File: config.mk
export PLATFORM = asap7
export DESIGN_NAME = mac_vec
export DESIGN_NICKNAME = d
export VERILOG_FILES = /design/src/rtl/mac_pkg.sv /design/src/rtl/mac_vec_sat_add.sv /design/src/rtl/mac_vec.sv
export SDC_FILE = /design/constraint.sdc
export NUM_CORES = 1
export LEC_CHECK = 0
export ABC_AREA = 1
export BUFFER_PORTS_ARGS = -buffer_cell BUFx3_ASAP7_75t_R
export CAP_MARGIN = 5
export CORE_MARGIN = 1
export CORE_UTILIZATION = 50
export CORNER = BC
export DETAILED_ROUTE_END_ITERATION = 12
export GPL_ROUTABILITY_DRIVEN = 0
export PLACE_DENSITY = 0.82
export SLEW_MARGIN = 20
export SYNTH_ARGS = -nofsm -noshare
export SYNTH_HDL_FRONTEND = slang
export SYNTH_SLANG_ARGS = --single-unit
File: constraint.sdc
# times in ps, capacitances in fF
create_clock -name clk -period 580 [get_ports clk]
set_input_delay 116 -clock clk [delete_from_list [all_inputs] [get_ports clk]]
set_output_delay 116 -clock clk [all_outputs]
set_load 1 [all_outputs]
File: src/rtl/mac_pkg.sv
// Shared types, defaults and the saturating/wrapping add used by mac_vec and
// future multi-lane MACs.
package mac_pkg;

    localparam int DATA_W_DEF = 8;
    localparam int ACC_W_DEF  = 26;
    localparam int LEN_DEF    = 16;

    // Widest accumulator the shared add supports; callers sign-extend into it.
    localparam int MAX_W = 64;

    typedef logic signed [MAX_W-1:0] wide_t;

    // Adds two values already sign-extended from acc_w bits and returns
    // {ovf, value}. The value is clamped when sat_en is set, otherwise it is
    // the raw sum whose low acc_w bits are the wrapped result.
    function automatic logic [MAX_W:0] sat_add(input wide_t acc, input wide_t p,
                                                input logic sat_en, input int acc_w);
        wide_t sum;
        wide_t hi;
        wide_t lo;
        wide_t val;
        logic  ovf;
        sum = acc + p;
        hi  = (wide_t'(1) <<< (acc_w - 1)) - wide_t'(1);
        lo  = -(wide_t'(1) <<< (acc_w - 1));
        ovf = (sum > hi) || (sum < lo);
        if (!ovf || !sat_en)
            val = sum;
        else if (sum > hi)
            val = hi;
        else
            val = lo;
        return {ovf, val};
    endfunction

endpackage

File: src/rtl/mac_vec_sat_add.sv
// Combinational accumulator add with overflow detect and optional clamp to
// the signed ACC_W range.
module mac_vec_sat_add
    import mac_pkg::*;
#(
    parameter int ACC_W = ACC_W_DEF,
    parameter int P_W   = 2 * DATA_W_DEF,
    parameter bit SAT   = 1'b1
) (
    input  logic signed [ACC_W-1:0] acc,
    input  logic signed [P_W-1:0]   p,
    output logic signed [ACC_W-1:0] sum,
    output logic                    ovf
);

    if (ACC_W >= MAX_W) begin : g_bad_acc_w
        $error("mac_vec_sat_add: ACC_W must be below %0d", MAX_W);
    end

    logic [MAX_W:0] res;
    logic           unused_hi;

    assign res       = sat_add(wide_t'(acc), wide_t'(p), SAT, ACC_W);
    assign sum       = res[ACC_W-1:0];
    assign ovf       = res[MAX_W];
    // Upper bits only carry sign/clamp information already reflected in sum.
    assign unused_hi = ^res[MAX_W-1:ACC_W];

endmodule

File: src/rtl/mac_vec.sv
// Two-stage pipelined signed vector MAC: multiplies valid (a,b) pairs and
// emits a one-cycle result strobe every LEN pairs, then restarts.
module mac_vec
    import mac_pkg::*;
#(
    parameter int DATA_W = DATA_W_DEF,
    parameter int ACC_W  = ACC_W_DEF,
    parameter int LEN    = LEN_DEF,
    parameter bit SAT    = 1'b1,
    localparam int CNT_W = $clog2(LEN + 1)
) (
    input  logic                     clk,
    input  logic                     rst,
    input  logic                     clr_n,
    input  logic                     in_valid,
    input  logic signed [DATA_W-1:0] a,
    input  logic signed [DATA_W-1:0] b,
    output logic signed [ACC_W-1:0]  acc,
    output logic [CNT_W-1:0]         cnt,
    output logic                     out_valid,
    output logic signed [ACC_W-1:0]  result,
    output logic                     out_ovf
);

    localparam int P_W = 2 * DATA_W;

    if (ACC_W < P_W) begin : g_bad_acc_w
        $error("mac_vec: ACC_W (%0d) must be >= 2*DATA_W (%0d)", ACC_W, P_W);
    end
    if (LEN < 1) begin : g_bad_len
        $error("mac_vec: LEN must be >= 1");
    end

    logic signed [P_W-1:0]   p1;
    logic                    v1;
    logic                    sticky;
    logic signed [ACC_W-1:0] sum;
    logic                    ovf;
    logic                    last;

    assign last = (cnt == CNT_W'(LEN - 1));

    mac_vec_sat_add #(
        .ACC_W (ACC_W),
        .P_W   (P_W),
        .SAT   (SAT)
    ) u_sat_add (
        .acc (acc),
        .p   (p1),
        .sum (sum),
        .ovf (ovf)
    );

    always_ff @(posedge clk or posedge rst) begin
        if (rst) begin
            p1        <= '0;
            v1        <= 1'b0;
            acc       <= '0;
            cnt       <= '0;
            sticky    <= 1'b0;
            out_valid <= 1'b0;
            result    <= '0;
            out_ovf   <= 1'b0;
        end else if (!clr_n) begin
            // Clear drops both the incoming pair and the one in stage 1;
            // the last completed result stays visible.
            p1        <= '0;
            v1        <= 1'b0;
            acc       <= '0;
            cnt       <= '0;
            sticky    <= 1'b0;
            out_valid <= 1'b0;
        end else begin
            p1        <= P_W'(a) * P_W'(b);
            v1        <= in_valid;
            out_valid <= 1'b0;
            if (v1) begin
                if (last) begin
                    result    <= sum;
                    out_ovf   <= sticky | ovf;
                    out_valid <= 1'b1;
                    acc       <= '0;
                    cnt       <= '0;
                    sticky    <= 1'b0;
                end else begin
                    acc    <= sum;
                    cnt    <= cnt + CNT_W'(1);
                    sticky <= sticky | ovf;
                end
            end
        end
    end

endmodule
==> impl_metrics.csv, run 1 <==
group,metric,value,unit
clocking,htreeDepth,3,
yosys,synth_cell_types,37,
sta,setup_tns,0,ps
sta,setup_viol,0,
clocking,root_buffer,"BUFx4",
sta,slew_headroom,0.488,
floorplanning,pin_count,79,
layout,nets,1039,
power_and_ir_drop,power,1.21,mW
power_and_ir_drop,ir_worst_vdd,2.79,mV
layout,area_delta_synth_final,12.0,%
floorplanning,coreArea,206,µm²
drt,drt-pass1-iter-count,4,
clocking,cts_sinks,77,
sta,final.min_clock_period,483,ps
drt,drt_iter0_drc,187,
sta,setup_slack,97.0,ps
layout,mostFrequentLayoutCells,"INVx1 (170), NOR2x1 (89), BUFx3 (82)",
floorplanning,start_util,0.504,
sta,drv_slew,0,
clocking,cts_buffer_depth,2,
clocking,holdBufCountCts,0,
setup_path,crit_path_start_kind,"input port",
placed_design,placed_cell_area,114,µm²
setup_path,end_kind,"flip-flop",
sta,fmax,2.07,GHz
drt,antenna_left,0,
clocking,cts_resized,0,
clocking,cts_tree,"built",
grt,overflow,0,
power_and_ir_drop,p_per_area,10500,nW/µm²
setup_path,crit_fanout,7,
floorplanning,die_y,16.4,µm
yosys,synth_area,104,µm²
placed_design,port_buffers,78,
sta,fin_skew,3.45,ps
drt,wire_per_inst,1.57,µm
floorplanning,die_w,16.4,µm
layout,drive_gt1_frac,0.297,
grt,grt_pass1_wl,2.89,mm
sta,rsz0062_at_grt,"no",
clocking,path_clk_slew,19,ps
floorplanning,rows,53,
drt,totalWireLength,1.70,mm
yosys,yosysSeqAreaShare,0.282,
layout,n_antenna_cell,0,
sta,fin_crit_sh,0.833,
grt,grtUsageTotal,0.0810,
setup_path,required,613,ps
setup_path,crit_type,"input port to flip-flop",
yosys,yosysWarnings,1,
grt,grt_pass1_vias,6374,
grt,grt_max_degree,40,
run,drv_cap,0,
power_and_ir_drop,cellLeakagePower,71.6,nW
drt,viasPerCell,6.24,
yosys,ys_seq_elements,77,
drt,vias,6731,
drt,drt_drc_violations_left,0,
layout,fin_area,116,µm²
hold_path,hold_path.class,"flip-flop to flip-flop",
yosys,syn_avg_cell_area,0.125,µm²
clocking,cts_setup_buffers,0,
placed_design,dp_hpwl,1.43,mm
clocking,clk_latency,48,ps
sta,worstMarginPinSlew,164,ps
clocking,cts_buffers,9,
yosys,netlist_instances,831,
placed_design,detailedPlace.worstSlack,47.0,ps
layout,fin_util,0.564,
sta,timing.final.hold_violations,0,
floorplanning,fp.dieArea,269,µm²
status,status,"complete, no violations",
setup_path,cp.arrival,516,ps
layout,final_common_cell,"INVx1",
==> cell families (layout without fill, tap and decap cells) <==
group                      after synthesis  count (layout)  share of synthesized area
xor gates and xnor gates                71              71                      0.111
other                                    1              77                   0.000422
and+or+nand+nor                        235             235                      0.204
DFF                                     77              77                      0.282
buffers and inverters                  208             273                      0.104
AOI/OAI and AO/OA                      183             183                      0.191
adders and majority gates               56              56                      0.108
==> flip-flops by register name, indices dropped and copies added, names as in the netlist <==
signal,flops
acc,26
result,26
out_ovf,1
p1,16
v1,1
cnt,5
sticky,1
out_valid,1
==> synthesized netlist by cell type <==
library cell  instances  area share
OA21x2               24       0.024
XOR2x2               48       0.074
BUFx6f                5      0.0070
NAND2x1              40       0.034
BUFx3                 5      0.0042
AO21x2                3      0.0030
AOI21x1              48       0.054
BUFx4f                3      0.0034
FAx1                 52        0.10
TIEHIx1               1     0.00042
NAND2x2               5      0.0070
MAJx2                 4      0.0051
INVx3                 1     0.00070
NOR2x2                1      0.0014
AND3x1               13       0.011
AOI22x1               1      0.0014
AND2x2               81       0.068
OAI21x1              25       0.028
AO22x2                1      0.0014
DFFASRHQNx1          77        0.28
XNOR2x2              14       0.022
INVx1               171       0.072
AO22x1                4      0.0051
BUFx2                20       0.014
OR2x2                 1     0.00084
AO221x1               4      0.0056
OAI22x1               6      0.0084
XNOR2x1               4      0.0068
XOR2x1                5      0.0084
AO32x1               14       0.016
AND4x1                1     0.00099
INVx4                 1     0.00084
NOR2x1               89       0.075
OR2x4                 1      0.0011
INVx2                 2      0.0011
AND2x4                3      0.0042
AO21x1               53       0.045
==> metrics by stage <==
step / hold slack [ps] / std cells
finish: 39.9 / 1078
global route: 40.1 / 1078
CTS: 39.7 / 1078
detailed placement: 39.0 / 1062
global placement: 39.1 / 1062
floorplan: 37.8 / 907
==> layout make-up <==
type,count,area (µm²)
fill,1109,89.6
timing repair buffer,82,7.17
inverter,175,7.77
clock inverter,4,0.350
tie,77,3.37
tap,106,3.09
sequential,77,29.2
clock buffer,12,1.40
multi-input combinational,545,63.6
==> layer usage <==
metal	routed length [µm]	GRT usage	share of wire
M7	0	0	0
M6	0	0	0
M5	40	0.0182	0.024
M4	150	0.0152	0.088
M3	873	0.168	0.51
M2	632	0.194	0.37
==> final timing paths <==
check,from,to,slack (ps),cells after the start
min in group asynchronous,rst,result[4],89,2
max,b[7],p1[14],97,15
max in group asynchronous,rst,acc[14],405,3
max reg2reg,acc[0],result[13],99,19
min reg2reg,sticky,sticky,40,1
min,sticky,sticky,40,1
==> worst max-delay path, cell delays in order <==
cell and delay, ps:
BUFx3 13, INVx1 26, NOR2x1 17, FAx1 44, FAx1 52, FAx1 53, FAx1 60, XOR2x2 30
INVx1 11, AND2x2 16, AND2x2 15, AO221x1 19, NOR2x1 12, AOI21x1 9, OA21x2 18
==> where the power goes <==
part | internal, mW | switching (mW)
clock network | 0.0629 | 0.0723
logic | 0.405 | 0.454
registers | 0.185 | 0.0345
No activity file was read; power rests on OpenSTA's default activity.
==> run 2: changes to the inputs <==
--- a/config.mk
+++ b/config.mk
@@ -13,7 +13,7 @@
 export CORNER = BC
 export DETAILED_ROUTE_END_ITERATION = 12
 export GPL_ROUTABILITY_DRIVEN = 0
-export PLACE_DENSITY = 0.82
+export PLACE_DENSITY = 0.85
 export SLEW_MARGIN = 20
 export SYNTH_ARGS = -nofsm -noshare
 export SYNTH_HDL_FRONTEND = slang
==> constraint.sdc (replaced) <==
# times in ps, capacitances in fF
create_clock -name clk -period 400 [get_ports clk]
set_input_delay 80 -clock clk [delete_from_list [all_inputs] [get_ports clk]]
set_output_delay 80 -clock clk [all_outputs]
set_load 1 [all_outputs]
==> run 2 against run 1 <==
Against the previous run:
- the run now ends with negative setup slack unresolved
- critical path depth increased by 1
- global-route usage rose by 0.57 points
- register-to-register slack worse by 110 ps
- sequential power increased by 45%
- wire length rose by 8.3%
- combinational power up 81%
- critical endpoint unchanged
==> impl_metrics.csv, run 2 (synthesized netlist as in run 1, its figures left out) <==
group,metric,value,unit
status,status,"finished, violations left",
status,violations,"negative setup slack",
grt,grt_busiest_layer,"M2",
sta,timing.final.hold_violations,0,
floorplanning,start_util,0.504,
setup_path,critPathTopFamily,"adder cells",
sta,fin_crit_sh,1.04,
power_and_ir_drop,cellLeakagePower,83.9,nW
run,drv_cap,0,
grt,m2_usage,0.193,
layout,n_antenna_cell,0,
placed_design,dp_hpwl,1.54,mm
clocking,holdBufCountCts,0,
layout,area_delta_synth_final,23.9,%
drt,wl_m2,624,µm
hold_path,hold_path.class,"input port to flip-flop",
setup_path,path_cells,"BUFx12f, BUFx6f, NAND2x2, XOR2x1, XOR2x2, FAx1, FAx1, FAx1, XOR2x2, INVx2, AND2x2, AND2x2, AO221x1, NOR2x1, AOI21x1, OA21x2",
drt,totalWireLength,1.84,mm
grt,grtUsageTotal,0.0867,
setup_path,cp.arrival,449,ps
power_and_ir_drop,p_sw,0.888,mW
clocking,path_clk_slew,19,ps
layout,final_common_cell,"BUFx3",
sta,fin_skew,3.32,ps
sta,setup_viol,45,
power_and_ir_drop,clkPwrFrac,0.097,
clocking,clk_latency,48,ps
sta,final.min_clock_period,416,ps
power_and_ir_drop,seqPwrFrac,0.153,
power_and_ir_drop,switching_share,0.430,
drt,m3_length,1.00,mm
drt,wire_per_inst,1.54,µm
sta,drv_slew,0,
layout,final_cells,1191,
grt,grt_max_degree,41,
clocking,cts_buffer_depth,2,
sta,slew_headroom,0.591,
floorplanning,pin_count,79,
clocking,cts_sinks,77,
layout,nets,1152,
layout,reg.largest.list,"acc (26), result (26), p1 (16)",
floorplanning,die_y,16.4,µm
setup_path,cp_common_cell,"FAx1",
setup_path,crit_type,"input port to flip-flop",
clocking,cts_buffers,9,
floorplanning,die_w,16.4,µm
layout,fin_area,128,µm²
layout,n_fill_cell,970,
clocking,cts_tree,"built",
placed_design,place_inst,1151,
placed_design,port_buffers,78,
layout,drive_gt1_frac,0.384,
grt,grt_use_m4,0.0154,
power_and_ir_drop,ir_worst_vdd,4.77,mV
sta,worstMarginPinSlew,131,ps
drt,viasPerCell,6.08,
layout,mostFrequentLayoutCells,"BUFx3 (174), INVx1 (162), NOR2x1 (87)",
sta,fmax,2.41,GHz
grt,grt_pass1_wl,3.10,mm
setup_path,crit_path_start_kind,"input port",
drt,drt_drc_violations_left,0,
drt,drt_iter0_drc,171,
setup_path,worst-path-buf-inv,3,
drt,drt-pass1-iter-count,4,
grt,m3_usage,0.191,
placed_design,placed_cell_area,123,µm²
drt,vias,7241,
setup_path,crit_slowest_cell,"FAx1",
setup_path,max_stage_delay,56,ps
drt,wl_m4,162,µm
grt,grt_pass1_vias,6950,
floorplanning,rows,53,
clocking,root_buffer,"BUFx4",
setup_path,required,434,ps
sta,rsz0062_at_grt,"yes",
sta,setup_slack,-15.5,ps
floorplanning,fp.dieArea,269,µm²
clocking,htreeDepth,3,
setup_path,end_kind,"flip-flop",
power_and_ir_drop,intPower,1.18,mW
sta,setup_tns,-227,ps
floorplanning,coreArea,206,µm²
grt,overflow,0,
power_and_ir_drop,power_frac_comb,0.750,
drt,antenna_left,0,
setup_path,crit_fanout,5,
power_and_ir_drop,p_per_area,16100,nW/µm²
[run 2: cell count changes in the layout (fill, tap and decap cells not counted), moves of 2 or more]
cell / before / now
BUFx6f: 0 / 13
AND3x1: 13 / 11
INVx1: 170 / 162
NOR2x1: 89 / 87
AND2x2: 81 / 75
NAND2x2: 5 / 8
NOR2x2: 1 / 3
BUFx12f: 0 / 4
BUFx3: 82 / 174
NAND2x1: 40 / 37
INVx2: 3 / 10
BUFx4f: 0 / 3
AND2x4: 3 / 9
[run 2: final timing paths]
| path | to | start | slack, ps | cells after the start |
|---|---|---|---|---|
| max | p1[14] | b[3] | -16 | 16 |
| min | v1 | in_valid | 40 | 2 |
| max reg2reg | out_ovf | acc[0] | -14 | 20 |
| min reg2reg | sticky | sticky | 41 | 1 |
| max in group asynchronous | result[20] | rst | 272 | 3 |
| min in group asynchronous | result[3] | rst | 55 | 2 |
[run 2: stage by stage]
stage                     setup slack (ps)   util  total power [mW]  hold slack, ps
final                                -15.5  0.624              2.07            39.6
after global routing                 -29.3  0.624              2.15            36.9
after CTS                            -19.2  0.618              2.03            39.0
after detailed placement             -81.0  0.597              1.76            40.4
after global placement               -66.3  0.597              1.74            40.4
after floorplan                      -70.5      -              1.48            39.1
[run 2: final cells by class]
class	instances	area, µm²	share of cell area
flip-flops and latches	77	29.2	0.227
clock inverters	4	0.335	0.00261
multi-input cells	545	64.4	0.502
well taps	106	3.09	0.0241
repair buffers	194	18.5	0.144
clock buffers	12	1.46	0.0114
repair inverters	1	0.0583	0.000454
tie cells	77	3.37	0.0262
inverters	175	7.96	0.0620
[run 2: what timing repair did]
| action | 4_1_cts | 5_1_grt |
|---|---|---|
| gates cloned | 1 | 1 |
| gates resized for setup | 25 | 17 |
| pin swaps | 57 | 33 |
| endpoints found under the setup margin | 51 | 59 |
| setup buffers | 13 | 10 |
[run 2: routing by layer]
layer,share of wire,vias to the layer above
M4,0.088,55
M1,-,2847
M6,0,0
M7,0,-
M3,0.54,342
M5,0.027,0
M2,0.34,3997
[run 2: power by group through the flow]
stage / clock [mW] / combinational, mW / sequential, mW
global placement: 0 / 1.42 / 0.322
global route: 0.211 / 1.62 / 0.320
finish: 0.200 / 1.55 / 0.317
floorplan: 0 / 1.17 / 0.313
detailed placement: 0 / 1.44 / 0.323
CTS: 0.202 / 1.51 / 0.317
